`src/rtl/err_inj_pkg.sv`:
```
// rtl/err_inj_pkg.sv - shared encodings for the serial bit-error injector
// Contents: mode encodings, FSM state type, LFSR seed/tap constants.
// Optional feature macro used by the consumers: ERR_INJECT_LFSR_EN.
package err_inj_pkg;

  localparam logic [1:0] MODE_PASS  = 2'b00;
  localparam logic [1:0] MODE_MASK  = 2'b01;
  localparam logic [1:0] MODE_BURST = 2'b10;
  localparam logic [1:0] MODE_LFSR  = 2'b11;

  typedef enum logic {
    ST_IDLE   = 1'b0,
    ST_ACTIVE = 1'b1
  } state_t;

  localparam logic [15:0] LFSR_SEED = 16'hACE1;
  // Taps 16,14,13,11 expressed as bit positions 15,13,12,10.
  localparam logic [15:0] LFSR_TAPS = 16'hB400;

endpackage

```
`src/rtl/err_inj_lfsr16.sv`:
```
// rtl/err_inj_lfsr16.sv - 16-bit Fibonacci LFSR for random error positions
// Ports:
//   clk     in  1   system clock, rising edge
//   rst     in  1   synchronous active-high reset, loads LFSR_SEED
//   advance in  1   step the register by one position
//   value   out 16  current register contents
// Only instantiated when ERR_INJECT_LFSR_EN is defined.
module err_inj_lfsr16
  import err_inj_pkg::*;
(
  input  logic        clk,
  input  logic        rst,
  input  logic        advance,
  output logic [15:0] value
);

  logic feedback;

  assign feedback = ^(value & LFSR_TAPS);

  always_ff @(posedge clk) begin
    if (rst) begin
      value <= LFSR_SEED;
    end else if (advance) begin
      value <= {value[14:0], feedback};
    end
  end

endmodule

```
`src/rtl/error_inject_serial_p.sv`:
```
// rtl/error_inject_serial_p.sv - frame-aligned serial bit-error injector
// Ports:
//   clk, rst                 clock and synchronous active-high reset
//   d_in, strobe_in          serial data bit and its valid qualifier
//   frame_start              marks d_in as bit 0 of a new frame
//   mode                     00 pass, 01 mask, 10 burst, 11 LFSR single bit
//   error_mask               per-bit inversion mask (mode 01)
//   error_pos, burst_len     burst start and length (mode 10)
//   d_out, strobe_out        registered, possibly inverted, data and qualifier
//   err_flag                 d_out was inverted on this bit
//   frame_done               last bit of a complete frame
//   err_count                saturating count of inverted bits
// Macro ERR_INJECT_LFSR_EN enables the LFSR-driven mode 11; otherwise mode 11 passes data.
module error_inject_serial_p
  import err_inj_pkg::*;
#(
  parameter  int FRAME_LEN = 7,
  parameter  int CNT_W     = 16,
  localparam int POS_W     = $clog2(FRAME_LEN)
) (
  input  logic                 clk,
  input  logic                 rst,
  input  logic                 d_in,
  input  logic                 strobe_in,
  input  logic                 frame_start,
  input  logic [1:0]           mode,
  input  logic [FRAME_LEN-1:0] error_mask,
  input  logic [POS_W-1:0]     error_pos,
  input  logic [POS_W-1:0]     burst_len,
  output logic                 d_out,
  output logic                 strobe_out,
  output logic                 err_flag,
  output logic                 frame_done,
  output logic [CNT_W-1:0]     err_count
);

  localparam logic [POS_W-1:0] LAST_IDX = POS_W'(FRAME_LEN - 1);

  state_t               state, state_nx;
  logic [POS_W-1:0]     cnt, cnt_nx;
  logic                 latch_cfg;

  logic [1:0]           mode_q;
  logic [FRAME_LEN-1:0] mask_q;
  logic [POS_W-1:0]     pos_q, len_q;

  // Effective config for the current bit: a frame-start bit uses the live
  // inputs, because they are being latched on this very edge.
  logic [1:0]           mode_e;
  logic [FRAME_LEN-1:0] mask_e;
  logic [POS_W-1:0]     pos_e, len_e;
  logic [POS_W-1:0]     idx;
  logic [POS_W:0]       burst_end;
  logic                 burst_hit;
  logic                 inv_sel;
  logic                 inv;
  logic                 done;

  assign mode_e = frame_start ? mode       : mode_q;
  assign mask_e = frame_start ? error_mask : mask_q;
  assign pos_e  = frame_start ? error_pos  : pos_q;
  assign len_e  = frame_start ? burst_len  : len_q;
  assign idx    = frame_start ? '0         : cnt;

  // One extra bit so pos+len cannot wrap; indices past the frame simply
  // never occur, which clips the burst at the frame end.
  assign burst_end = {1'b0, pos_e} + {1'b0, len_e};
  assign burst_hit = ({1'b0, idx} >= {1'b0, pos_e}) && ({1'b0, idx} < burst_end);

`ifdef ERR_INJECT_LFSR_EN
  logic [15:0]      lfsr_value;
  logic [POS_W-1:0] rpos_now, rpos_q, rpos_e;

  err_inj_lfsr16 u_lfsr (
    .clk     (clk),
    .rst     (rst),
    .advance (strobe_in & frame_start),
    .value   (lfsr_value)
  );

  // Position is taken from the pre-advance value at frame start.
  assign rpos_now = POS_W'(lfsr_value % 16'(FRAME_LEN));
  assign rpos_e   = frame_start ? rpos_now : rpos_q;

  always_ff @(posedge clk) begin
    if (rst) begin
      rpos_q <= '0;
    end else if (latch_cfg) begin
      rpos_q <= rpos_now;
    end
  end
`endif

  always_comb begin
    inv_sel = 1'b0;
    case (mode_e)
      MODE_MASK:  inv_sel = mask_e[idx];
      MODE_BURST: inv_sel = burst_hit;
`ifdef ERR_INJECT_LFSR_EN
      MODE_LFSR:  inv_sel = (idx == rpos_e);
`endif
      default:    inv_sel = 1'b0;
    endcase
  end

  // Next-state and per-bit decisions
  always_comb begin
    state_nx  = state;
    cnt_nx    = cnt;
    latch_cfg = 1'b0;
    inv       = 1'b0;
    done      = 1'b0;
    if (strobe_in) begin
      if (frame_start) begin
        // Also covers a mid-frame restart: the old frame is dropped silently.
        latch_cfg = 1'b1;
        inv       = inv_sel;
        state_nx  = ST_ACTIVE;
        cnt_nx    = POS_W'(1);
      end else if (state == ST_ACTIVE) begin
        inv = inv_sel;
        if (cnt == LAST_IDX) begin
          done     = 1'b1;
          state_nx = ST_IDLE;
          cnt_nx   = '0;
        end else begin
          cnt_nx = cnt + POS_W'(1);
        end
      end
    end
  end

  always_ff @(posedge clk) begin
    if (rst) begin
      state <= ST_IDLE;
      cnt   <= '0;
    end else begin
      state <= state_nx;
      cnt   <= cnt_nx;
    end
  end

  always_ff @(posedge clk) begin
    if (rst) begin
      mode_q <= MODE_PASS;
      mask_q <= '0;
      pos_q  <= '0;
      len_q  <= '0;
    end else if (latch_cfg) begin
      mode_q <= mode;
      mask_q <= error_mask;
      pos_q  <= error_pos;
      len_q  <= burst_len;
    end
  end

  always_ff @(posedge clk) begin
    if (rst) begin
      d_out      <= 1'b0;
      strobe_out <= 1'b0;
      err_flag   <= 1'b0;
      frame_done <= 1'b0;
      err_count  <= '0;
    end else begin
      d_out      <= strobe_in & (d_in ^ inv);
      strobe_out <= strobe_in;
      err_flag   <= inv;
      frame_done <= done;
      if (inv && (err_count != '1)) begin
        err_count <= err_count + CNT_W'(1);
      end
    end
  end

endmodule
```
`config.mk`:
```
export PLATFORM = ihp-sg13g2
export DESIGN_NAME = error_inject_serial_p
export DESIGN_NICKNAME = d
export VERILOG_FILES = /design/src/rtl/err_inj_pkg.sv /design/src/rtl/err_inj_lfsr16.sv /design/src/rtl/error_inject_serial_p.sv
export SDC_FILE = /design/constraint.sdc
export NUM_CORES = 1
export LEC_CHECK = 0
export ABC_AREA = 1
export BUFFER_PORTS_ARGS = -buffer_cell sg13g2_buf_2
export CAP_MARGIN = 40
export CORE_MARGIN = 20
export CORE_UTILIZATION = 40
export DETAILED_ROUTE_END_ITERATION = 16
export HOLD_SLACK_MARGIN = 0.06
export PLACE_DENSITY = 0.64
export RECOVER_POWER = 50
export SYNTH_ARGS = -nofsm -noshare
export SYNTH_HDL_FRONTEND = slang
export SYNTH_SLANG_ARGS = --single-unit
```
`constraint.sdc`:
```
create_clock -name clk -period 1.6 [get_ports clk]
set_clock_uncertainty 0.2 [all_clocks]
set_input_delay 0.08 -clock clk [delete_from_list [all_inputs] [get_ports clk]]
set_output_delay 0.08 -clock clk [all_outputs]
set_load 0.02 [all_outputs]
```
### Word level (Yosys, flattened, before mapping)

Cells that the tools add are included.

* add/sub/neg operators: 3
* magnitude comparators: 3
* equality and inequality tests: 4
* multiplexer cells: 20
* bitwise gates (word level): 4
* reductions and logical operators: 5

Operators by type and width (count)
* $mux W3: 6
* $add A16 B1 Y16 const B: 1
* $ne A16 B16 Y1 const B: 1
* $mux W1: 10
* $mux W7: 1
* $add A3 B3 Y4: 1
* $lt A3 B4 Y1: 1
* $lt A3 B4 Y1 const B: 1
* $reduce_or A4 Y1: 1
* $add A3 B1 Y3 const B: 1
* $bmux W1 S3: 1
* $eq A3 B3 Y1 const B: 1
* $ge A3 B3 Y1: 1
* $eq A2 B1 Y1 const B: 1
* $eq A2 B2 Y1 const B: 1
* $logic_and A1 B1 Y1: 2
* $mux W2: 1
* $not A1 Y1: 2
* $pmux W1 S2: 1
* $reduce_and A2 Y1: 1
* $reduce_bool A2 Y1: 1
* $and A1 B1 Y1: 1
* $xor A1 B1 Y1: 1

* bits in registers: 39
* input port bits: 20
* output and inout port bits: 20
* word-level logic and storage cells: 50

### Longest topological paths before layout

Gate-level depths: netlist of the first run.

* depth in word-level cells: 10
* mapped depth: 17

### Worst setup path after synthesis of the first run

OpenSTA, ideal clock, no wires.

* path kind: register to register
* start point: register err_count[1]
* end point: register err_count[5]
* arrival: 1.285 ns
* setup slack: -0.006 ns
* stages on the path, launching flop included: 12
* buffers on the path: 2
* path through: dfrbpq_1 > nand2_2 > nor3_2 > nand4_1 > nor3_2 > nand4_1 > buf_4 > nand3_1 > buf_8 > nor2b_2 > nor2_2 > nor2_2

* word-level cells in the longest chain between the ends: 2

Ends and longest elaborated chain
* from (decl): line error_inject_serial_p.sv:34 `output logic [CNT_W-1:0] err_count`
* from (signal assigned): line error_inject_serial_p.sv:170 `err_count <= err_count + CNT_W'(1);`
* branches (longest 2 deep; another with $add A16 B1 Y16)

Parallel ways; which one is timed is not known.
A chain may end at the register's enable or synchronous reset.

### Worst setup path in the final report of the first run

* start point: register err_count[1]
* end point: register err_count[3]

Same word-level chain as after synthesis.

==> results of run 1 <==
## cell type report
cell class | instances | area share (%)
clock buffers | 15 | 3.03
clock inverters | 1 | 0.0947
inverters | 43 | 4.52
multi-input cells | 212 | 34.4
flip-flops and latches | 39 | 33.4
tie cells | 39 | 4.93
repair buffers | 115 | 19.6
## Yosys cell counts
master / instances
a21oi_1: 23
buf_1: 4
buf_8: 3
nor3_2: 4
nand2b_2: 1
nand2_2: 21
xnor2_1: 1
dfrbpq_1: 39
inv_4: 2
nand2_1: 48
inv_2: 2
a221oi_1: 1
tiehi: 1
inv_1: 39
nand4_1: 11
a21oi_2: 2
buf_4: 2
nand3_1: 15
nor2b_1: 4
nor2_1: 27
nor2_2: 11
a22oi_1: 2
nor2b_2: 3
nand2b_1: 4
buf_16: 1
o21ai_1: 27
nor3_1: 4
xor2_1: 1
nor4_1: 2
## worst max-delay path: stages (launching register included)
cell      delay (ns)
dfrbpq_2        0.20
nand2_2         0.07
nor3_2          0.09
nand4_1         0.19
nor3_2          0.15
nand4_1         0.15
buf_2           0.15
buf_1           0.08
nand4_1         0.04
nand2_1         0.05
nor2_1          0.06
## routing by layer
layer	GRT usage (%)	routed length (um)
Metal2	15.2	4590
Metal3	9.25	3660
Metal4	0	167
Metal5	0	0
## path summary, 6_finish.rpt
check,from,endpoint,cells past startpoint
min reg2reg,mask_q[4],mask_q[4],2
min,frame_start,cnt[0],5
max reg2reg,err_count[1],err_count[3],10
max,err_count[1],err_count[3],10
## repair_timing
action,in CTS,in global routing
pin swaps,3,9
hold endpoints to repair,24,0
setup endpoints to repair,4,17
resized for setup,0,24
hold buffers,23,0
setup buffers,8,13
## state kept, by name (all words and copies together), names as in the netlist
register,count
mode_q,2
mask_q,7
len_q,3
strobe_out,1
state,1
err_flag,1
frame_done,1
pos_q,3
err_count,16
d_out,1
cnt,3
## per-stage QoR
stage | utilization (%) | total power [mW] | hold WS (ns) | setup WS (ns) | cells
after floorplan | - | 1.52 | -0.0701 | 0.0255 | 343
after global placement | 49.4 | 1.57 | 0.0579 | -0.0473 | 406
after detailed placement | 49.4 | 1.58 | 0.0640 | -0.0559 | 406
after CTS | 55.4 | 2.10 | 0.0712 | 0.00170 | 453
after global routing | 56.7 | 2.17 | 0.113 | -0.0670 | 464
final | 56.7 | 2.09 | 0.0925 | 0.0288 | 464
## power by group through the flow
stage | clock network (mW) | logic, mW | registers, mW
floorplan | 0 | 0.127 | 1.39
global placement | 0 | 0.185 | 1.39
detailed placement | 0 | 0.187 | 1.39
CTS | 0.507 | 0.220 | 1.37
global route | 0.541 | 0.260 | 1.37
finish | 0.484 | 0.230 | 1.37
## kinds of logic (layout without fill, tap and decap cells)
family | count (synthesis) | in the layout | synth area share [%]
AND/OR/NAND/NOR | 155 | 155 | 32.6
flip-flops | 39 | 39 | 44.6
AO/OA/AOI/OAI | 55 | 55 | 12.1
XOR/XNOR | 2 | 2 | 0.677
other | 1 | 39 | 0.169
buffers and inverters | 53 | 174 | 9.86
## placed cells by master (no fill, tap or decap)
cell / instances
buf_4: 10
nor2_1: 23
buf_1: 70
dfrbpq_1: 33
nor3_2: 4
nor2_2: 15
nand2b_2: 1
nor3_1: 4
nand2b_1: 4
nand2_1: 45
inv_2: 8
xnor2_1: 1
o21ai_1: 27
a22oi_1: 2
inv_4: 2
nor2b_2: 4
buf_2: 25
nand4_1: 11
inv_1: 34
a21oi_1: 23
nand2_2: 24
nor4_1: 2
dlygate4sd3_1: 23
a21oi_2: 2
nor2b_1: 3
buf_8: 2
xor2_1: 1
a221oi_1: 1
tiehi: 39
nand3_1: 15
dfrbpq_2: 6
==> reports/metrics.cfg, run 1 <==
[global_route]
antenna_found_initial = 0
grt_pass1_vias = 2419
grt.total_usage_pct = 5.93
grt_max_degree = 9
grt_pass1_wl_um = 13800
overflow = 0

[logic_synthesis]
synth_top_cells_by_area = dfrbpq_1 45%, nand2_1 8.1%, o21ai_1 5.7%
yosysSeqAreaShare_pct = 44.6
syn_area_um2 = 4290
synth_largest_area_cell = dfrbpq_1
synth.avg_cell_area_um2 = 14.1
synthCells = 305
synth_warnings = 1
yosysTopAreaCellShare_pct = 44.6
synth_seq_cells = 39
ys_types = 29

[finish]
multi_input_area_um2 = 1970
layout.nets = 479
syn_to_final_growth_pct = 34.1
finalInstanceArea_um2 = 5750
final-seq-area_um2 = 1920
n_antenna_cell = 0
drive_above_1_share_pct = 22.2
fillers = 610

[power]
p_sw_mw = 0.372
intPower_mw = 1.71
switching_share_pct = 17.8
p_per_area_nw_per_um2 = 363
pwr-share-clk_pct = 23.2
ir_drop_mv = 3.96
p_comb_share_pct = 11.0
seqPwrFrac_pct = 65.8
p_leak_nw = 299

[worst_setup_path]
cp.required_ns = 1.50
crit_path_end_kind = flop
startpoint_type = flop
rrSetupSlack_ns = 0.03
arrival_ns = 1.47
cp_max_fo = 7
worstSetupPathType = flop to flop

[sta]
slew_headroom_pct = 92.3
min_period_over_period_pct = 98.2
drv_slew = 0
drv_fanout = 0
rsz0062_at_grt = yes
max_freq_mhz = 636
tightestPinTransition_ns = 0.192
hold_violations = 0
tns_ns = 0
fin_crit_ns = 1.57
setup_viol = 0

[place]
place.gp.congestion = 0.496
place_area_um2 = 5010
port_buffers = 39
dp_hpwl_um = 6280

[run]
drv_cap = 0

[route]
ant_nets = 0
vias = 2282
drc = 0
drt_iter0_drc = 92
routed_via_density = 4.92
first_pass_iters = 4
routed_wl_um = 8420
wl_per_cell_um = 18.1

[clocking]
htree_levels = 3
cts-root-buf = buf_4
clk_latency_ns = 0.23
cts.path.max_buffers = 2
cts_sinks = 39
path_clk_slew_ns = 0.04
cts_tree = built
cts_made_buffers = 9

[floorplanning]
start_util_pct = 42.3
taps = 0
rows = 26
die_h_um = 144
die_x_um = 144
die_area_um2 = 20600
ios = 40
core_area_um2 = 10100

[outcome]
status = complete, no violations

[worst_hold_path]
hold_class = input port to flop

(Power assumes the default switching activity.)
==> run 2: changes to the inputs <==
- GPL_TIMING_DRIVEN: unset -> 0
==> run 2 against run 1 <==
Effect of this change:
- the flow now finishes with violations (negative setup slack)
- sequential share of layout area is 2.0 points lower
- non-clock buffer count is 22 higher
- total power is 1.8% higher
- sequential power hardly changed
==> reports/metrics.cfg, run 2 (same netlist as run 1, synthesis figures left out) <==
[global_route]
grtUsagemetal4_pct = 0  ; unchanged
grt.total_usage_pct = 6.67  ; +0.73 points
grt_pass1_vias = 2431  ; +0.50%
grt_pass1_wl_um = 14900  ; +7.9%
antenna_found_initial = 0  ; unchanged
grt_max_degree = 9  ; unchanged
grt_util_metal3_pct = 10.3  ; +1.0 points
use_metal2_pct = 17.2  ; +2.0 points
overflow = 0  ; unchanged
grt_most_used_layer = Metal2

[worst_setup_path]
ff2ff_path_depth = 12  ; +2
crit_path_end_kind = flop
arrival_ns = 1.57  ; +0.10 ns
worstReg2RegStart = err_count[2]
critPathSlowestCell = dfrbpq_2
rrSetupSlack_ns = -0.05  ; -0.08 ns
worstSetupPathType = flop to flop
cp_max_fo = 4  ; -3
cp.required_ns = 1.52  ; +0.02 ns
critical_path.cell_chain = inv_2, nor3_2, nand4_1, buf_2, nor3_2, nand4_1, buf_4, nand3_1, buf_2, nand2b_1, nand2_1, nor2_1
reg2reg_to = err_count[1]
cpPeakStageDelay_ns = 0.20  ; about the same
startpoint_type = flop

[clocking]
cts.path.max_buffers = 2  ; unchanged
htree_levels = 3  ; unchanged
cts_tree = built
cts_sinks = 39  ; unchanged
cts_made_buffers = 9  ; unchanged
cts-root-buf = buf_4
path_clk_slew_ns = 0.04  ; about the same
clk_latency_ns = 0.23  ; about the same

[sta]
rsz0062_at_grt = yes
finalWorstSetupSlack_ns = -0.0545  ; -0.0834 ns
hold_violations = 0  ; unchanged
tns_ns = -0.486  ; -0.486 ns
fin_crit_ns = 1.65  ; +0.0834 ns
drv_slew = 0  ; unchanged
min_period_over_period_pct = 103  ; +5.2 points
max_freq_mhz = 604  ; -5.0%
setup_viol = 13  ; +13
slew_headroom_pct = 92.4  ; about the same
drv_fanout = 0  ; unchanged
tightestPinTransition_ns = 0.191  ; -0.00143 ns

[worst_hold_path]
hp-start = mask_q[5]
hold-path-endpoint = mask_q[5]
hold_class = flop to flop
min_path_cells = 2  ; -3

[finish]
top_register = err_count
syn_to_final_growth_pct = 42.8
final_cell_mix = 75 x buf_1, 42 x nand2_1, 39 x tiehi
layout.cells.non_filler = 486  ; +4.7%
drive_above_1_share_pct = 24.7  ; +2.5 points
largest_registers = err_count x16, mask_q x7
n_antenna_cell = 0  ; unchanged
layout.nets = 501  ; +4.6%
largest_reg_flops = 16  ; unchanged
mostFrequentLayoutCell = buf_1

[floorplanning]
start_util_pct = 42.3  ; unchanged
taps = 0  ; unchanged
die_h_um = 144  ; unchanged
die_x_um = 144  ; unchanged
core_area_um2 = 10100  ; unchanged
ios = 40  ; unchanged
rows = 26  ; unchanged
die_area_um2 = 20600  ; unchanged

[route]
routed_via_density = 5.02  ; +2.1%
vias = 2441  ; +7.0%
first_pass_iters = 4  ; unchanged
ant_nets = 0  ; unchanged
drc = 0  ; unchanged
drt_iter0_drc = 156  ; +70%
wl_per_cell_um = 20.1  ; +11%
routed_wl_um = 9790  ; +16%

[run]
drv_cap = 0  ; unchanged

[power]
intPower_mw = 1.73  ; +1.1%
p_leak_nw = 288  ; -3.6%
seqPwrFrac_pct = 64.8  ; -1.0 points
ir_drop_mv = 3.69  ; -6.8%
switching_share_pct = 18.4  ; +0.58 points
p_comb_share_pct = 12.1  ; +1.1 points
pwr-share-clk_pct = 23.2  ; about the same
p_sw_mw = 0.391  ; +5.1%
p_per_area_nw_per_um2 = 347  ; -4.5%

[place]
port_buffers = 39  ; unchanged
place.gp.congestion = 0.495  ; -0.12%
dp_hpwl_um = 6660  ; +6.0%
place_inst = 392  ; -3.4%

[outcome]
violations = negative setup slack
status = complete, but fails checks

==> run 2: cell count changes in the layout (fill, tap and decap cells not counted), sizes merged <==
cell | previous run | this run
buf | 107 | 123
dlygate4sd3 | 23 | 29
==> run 2: worst max path at each step <==
stage,end,start,depth (start not counted)
floorplan,err_count[5],err_count[1],11
global placement,err_count[12],cnt[0],13
detailed placement,err_count[12],frame_start,20
CTS,err_count[11],err_count[0],11
global route,err_count[1],err_count[1],12
finish,err_count[1],err_count[2],12
==> run 2: power groups by stage <==
stage / Clock, mW / Sequential, mW / Combinational, mW
detailed placement: 0 / 1.39 / 0.194
CTS: 0.510 / 1.37 / 0.244
finish: 0.492 / 1.38 / 0.256
global route: 0.543 / 1.38 / 0.283
global placement: 0 / 1.39 / 0.185
floorplan: 0 / 1.39 / 0.127
==> run 2: stage by stage <==
stage / utilization [%] / area [um^2] / setup WS, ns / hold WS (ns) / total power, mW
after detailed placement: 49.2 / 5000 / -0.588 / 0.0627 / 1.59
after CTS: 58.9 / 5980 / 0.000279 / 0.0959 / 2.13
after floorplan: - / 4570 / 0.0255 / -0.0701 / 1.52
after global placement: 48.5 / 4920 / -0.229 / 0.0577 / 1.58
final: 60.4 / 6120 / -0.0545 / 0.0920 / 2.12
after global routing: 60.4 / 6120 / -0.140 / 0.114 / 2.20
==> run 2: layout make-up <==
type                       count  area, um^2
buffer                        10         174
clock buffer                  15         174
clock inverter                 1        5.44
fill                         569        4020
inverter                      43         256
multi-input combinational    212        2000
sequential                    39        1930
tie                           39         283
timing repair buffer         127        1310
==> run 2: layer usage <==
layer	wire length (um)	vias to the layer above
Metal4	431	0
Metal3	4100	68
Metal5	0	-
Metal1	-	1334
Metal2	5260	1039
==> run 2: repair_timing <==
action / CTS / global route
resized for setup: 11 / 27
pin swaps: 13 / 24
hold endpoints to repair: 27 / 0
setup buffers: 40 / 16
hold buffers: 29 / 0
gates cloned: 0 / 0
endpoints found under the setup margin: 17 / 24
==> run 2: critical path: cells and delay by family (launching register included) <==
kind | cells | cell delay [ns]
AND/OR/NAND/NOR | 8 | 0.73
flip-flops | 1 | 0.20
buffers and inverters | 4 | 0.42
==> run 3: changes to the inputs <==
- clock period: 1.6 -> 1.4 ns (I/O delays scaled with it)
==> run 3 against run 2 <==
Effect of this change:
- the flow still finishes with violations (negative setup slack)
- worst hold slack improved by 0.0011 ns
- global-route usage decreased by 0.15 points
- sequential share of layout area decreased by 0.19 points
- via count increased by 1.1%
- clock power increased by 14%
- flip-flop and latch count unchanged
- first-iteration DRC count increased by 31%
- utilization increased by 0.43 points
- fmax increased by 1.1%
- setup slack got worse by 0.18 ns
- critical path depth increased by 1
- cell count increased by 0.21%
- critical endpoint is now err_count[5]
- highest routed layer unchanged
==> reports/metrics.cfg, run 3 (same netlist as run 1, synthesis figures left out) <==
[floorplanning]
start_util_pct = 42.3  ; unchanged
die_area_um2 = 20600  ; unchanged
rows = 26  ; unchanged
core_area_um2 = 10100  ; unchanged
ios = 40  ; unchanged
die_x_um = 144  ; unchanged
die_h_um = 144  ; unchanged
taps = 0  ; unchanged

[sta]
drv_slew = 0  ; unchanged
tns_ns = -3.15  ; -2.67 ns
setup_viol = 18  ; +5
slew_headroom_pct = 90.1  ; -2.3 points
rsz0062_at_grt = yes
drv_fanout = 0  ; unchanged
hold_slack_ns = 0.0931  ; +0.00111 ns
max_freq_mhz = 611  ; +1.1%
finalWorstSetupSlack_ns = -0.236  ; -0.181 ns
tightestPinTransition_ns = 0.249  ; +0.0584 ns
min_period_over_period_pct = 117  ; +13 points
fin_crit_ns = 1.64  ; -0.0187 ns
hold_violations = 0  ; unchanged

[clocking]
cts_sinks = 39  ; unchanged
cts_made_buffers = 9  ; unchanged
clk_latency_ns = 0.23  ; about the same
cts.path.max_buffers = 2  ; unchanged
cts_tree = built
htree_levels = 3  ; unchanged
cts-root-buf = buf_4
path_clk_slew_ns = 0.04  ; about the same

[worst_setup_path]
worstReg2RegStart = err_count[2]
critPathCapture = err_count[5]
crit_path_end_kind = flop
reg2reg_to = err_count[5]
critical_path.startpoint = err_count[2]
arrival_ns = 1.54  ; -0.03 ns
cp_max_fo = 8  ; +4
startpoint_type = flop
rrSetupSlack_ns = -0.24  ; -0.18 ns
ff2ff_path_depth = 13  ; +1
cp.required_ns = 1.31  ; -0.21 ns
worstSetupPathType = flop to flop

[finish]
syn_to_final_growth_pct = 43.9
drive_above_1_share_pct = 26.5  ; +1.8 points
final_cell_mix = 75 x buf_1, 41 x nand2_1, 39 x tiehi
layout.nets = 502  ; +0.20%
finalInstanceArea_um2 = 6170  ; +0.71%
mostFrequentLayoutCell = buf_1
largest_registers = err_count x16, mask_q x7
top_register = err_count
layout.cells.non_filler = 487  ; +0.21%
largest_reg_flops = 16  ; unchanged
n_antenna_cell = 0  ; unchanged

[route]
drc = 0  ; unchanged
first_pass_iters = 4  ; unchanged
routed_via_density = 5.07  ; +0.90%
vias = 2468  ; +1.1%
routed_wl_um = 9660  ; -1.2%
ant_nets = 0  ; unchanged
drt_iter0_drc = 205  ; +31%
wl_per_cell_um = 19.8  ; -1.4%

[place]
place_inst = 392  ; unchanged
place_area_um2 = 5010  ; +0.22%
pre_cts_slack_ns = -0.843  ; -0.254 ns
place.gp.congestion = 0.480  ; -3.1%
dp_hpwl_um = 6590  ; -1.1%
port_buffers = 39  ; unchanged

[power]
p_per_area_nw_per_um2 = 395  ; +14%
ir_drop_mv = 6.90  ; +87%
p_leak_nw = 281  ; -2.4%

[worst_hold_path]
hold_class = flop to flop
min_path_cells = 2  ; unchanged

[run]
drv_cap = 0  ; unchanged

[outcome]
status = complete, but fails checks
violations = negative setup slack

[global_route]
grt.total_usage_pct = 6.52  ; -0.15 points
grt_pass1_vias = 2449  ; +0.74%
grt_max_degree = 9  ; unchanged
overflow = 0  ; unchanged
antenna_found_initial = 0  ; unchanged
grt_pass1_wl_um = 14800  ; -0.63%

run 3: critical path, cell delays in order (launching register included):
cell,delay [ns]
dfrbpq_2,0.20
inv_2,0.05
nor3_2,0.11
nand4_1,0.17
nor3_2,0.14
nand4_1,0.15
buf_4,0.10
nand3_1,0.04
buf_4,0.11
buf_8,0.08
buf_16,0.07
nor2b_2,0.03
nor2_2,0.05
nor2_2,0.03
run 3: worst min path at each step:
stage                             from            end  slack, ns
after floorplan                    rst  err_count[11]      -0.08
after global placement    burst_len[2]       len_q[2]       0.05
after detailed placement  burst_len[2]       len_q[2]       0.05
after CTS                          rst  err_count[11]      -0.17
after global routing         mask_q[4]      mask_q[4]       0.11
final                        mask_q[6]      mask_q[6]       0.09
run 3: area by class of cell:
type / instances / area (um^2)
multi-input cells: 212 / 2010
clock buffers: 15 / 174
repair buffers: 128 / 1330
plain buffers: 10 / 174
tie cells: 39 / 283
inverters: 43 / 259
fillers: 569 / 3980
clock inverters: 1 / 5.44
flip-flops and latches: 39 / 1930
run 3: per-stage QoR:
stage / total power [mW] / utilization, %
global route: 2.52 / 60.8
CTS: 2.42 / 58.7
detailed placement: 1.81 / 49.4
finish: 2.44 / 60.8
global placement: 1.80 / 48.6
floorplan: 1.74 / -
run 3: repair_timing:
action	4_1_cts	5_1_grt
hold buffers	23	3
hold endpoints to repair	26	5
setup buffers	45	14
pin swaps	18	21
resized for setup	21	26
setup endpoints to repair	18	23
run 3: power by group:
part	total, mW	internal (mW)	switching, mW
clock network	0.559	0.286	0.273
registers	1.57	1.56	0.0178
logic	0.303	0.145	0.157
run 3: layer usage:
metal,track usage [%],vias to the layer above,share of wire (%),routed length [um]
Metal1,-,1337,-,-
Metal2,17.1,1061,55,5300
Metal3,9.69,70,41,3940
Metal4,0.138,0,4.4,424
Metal5,0,-,0,0
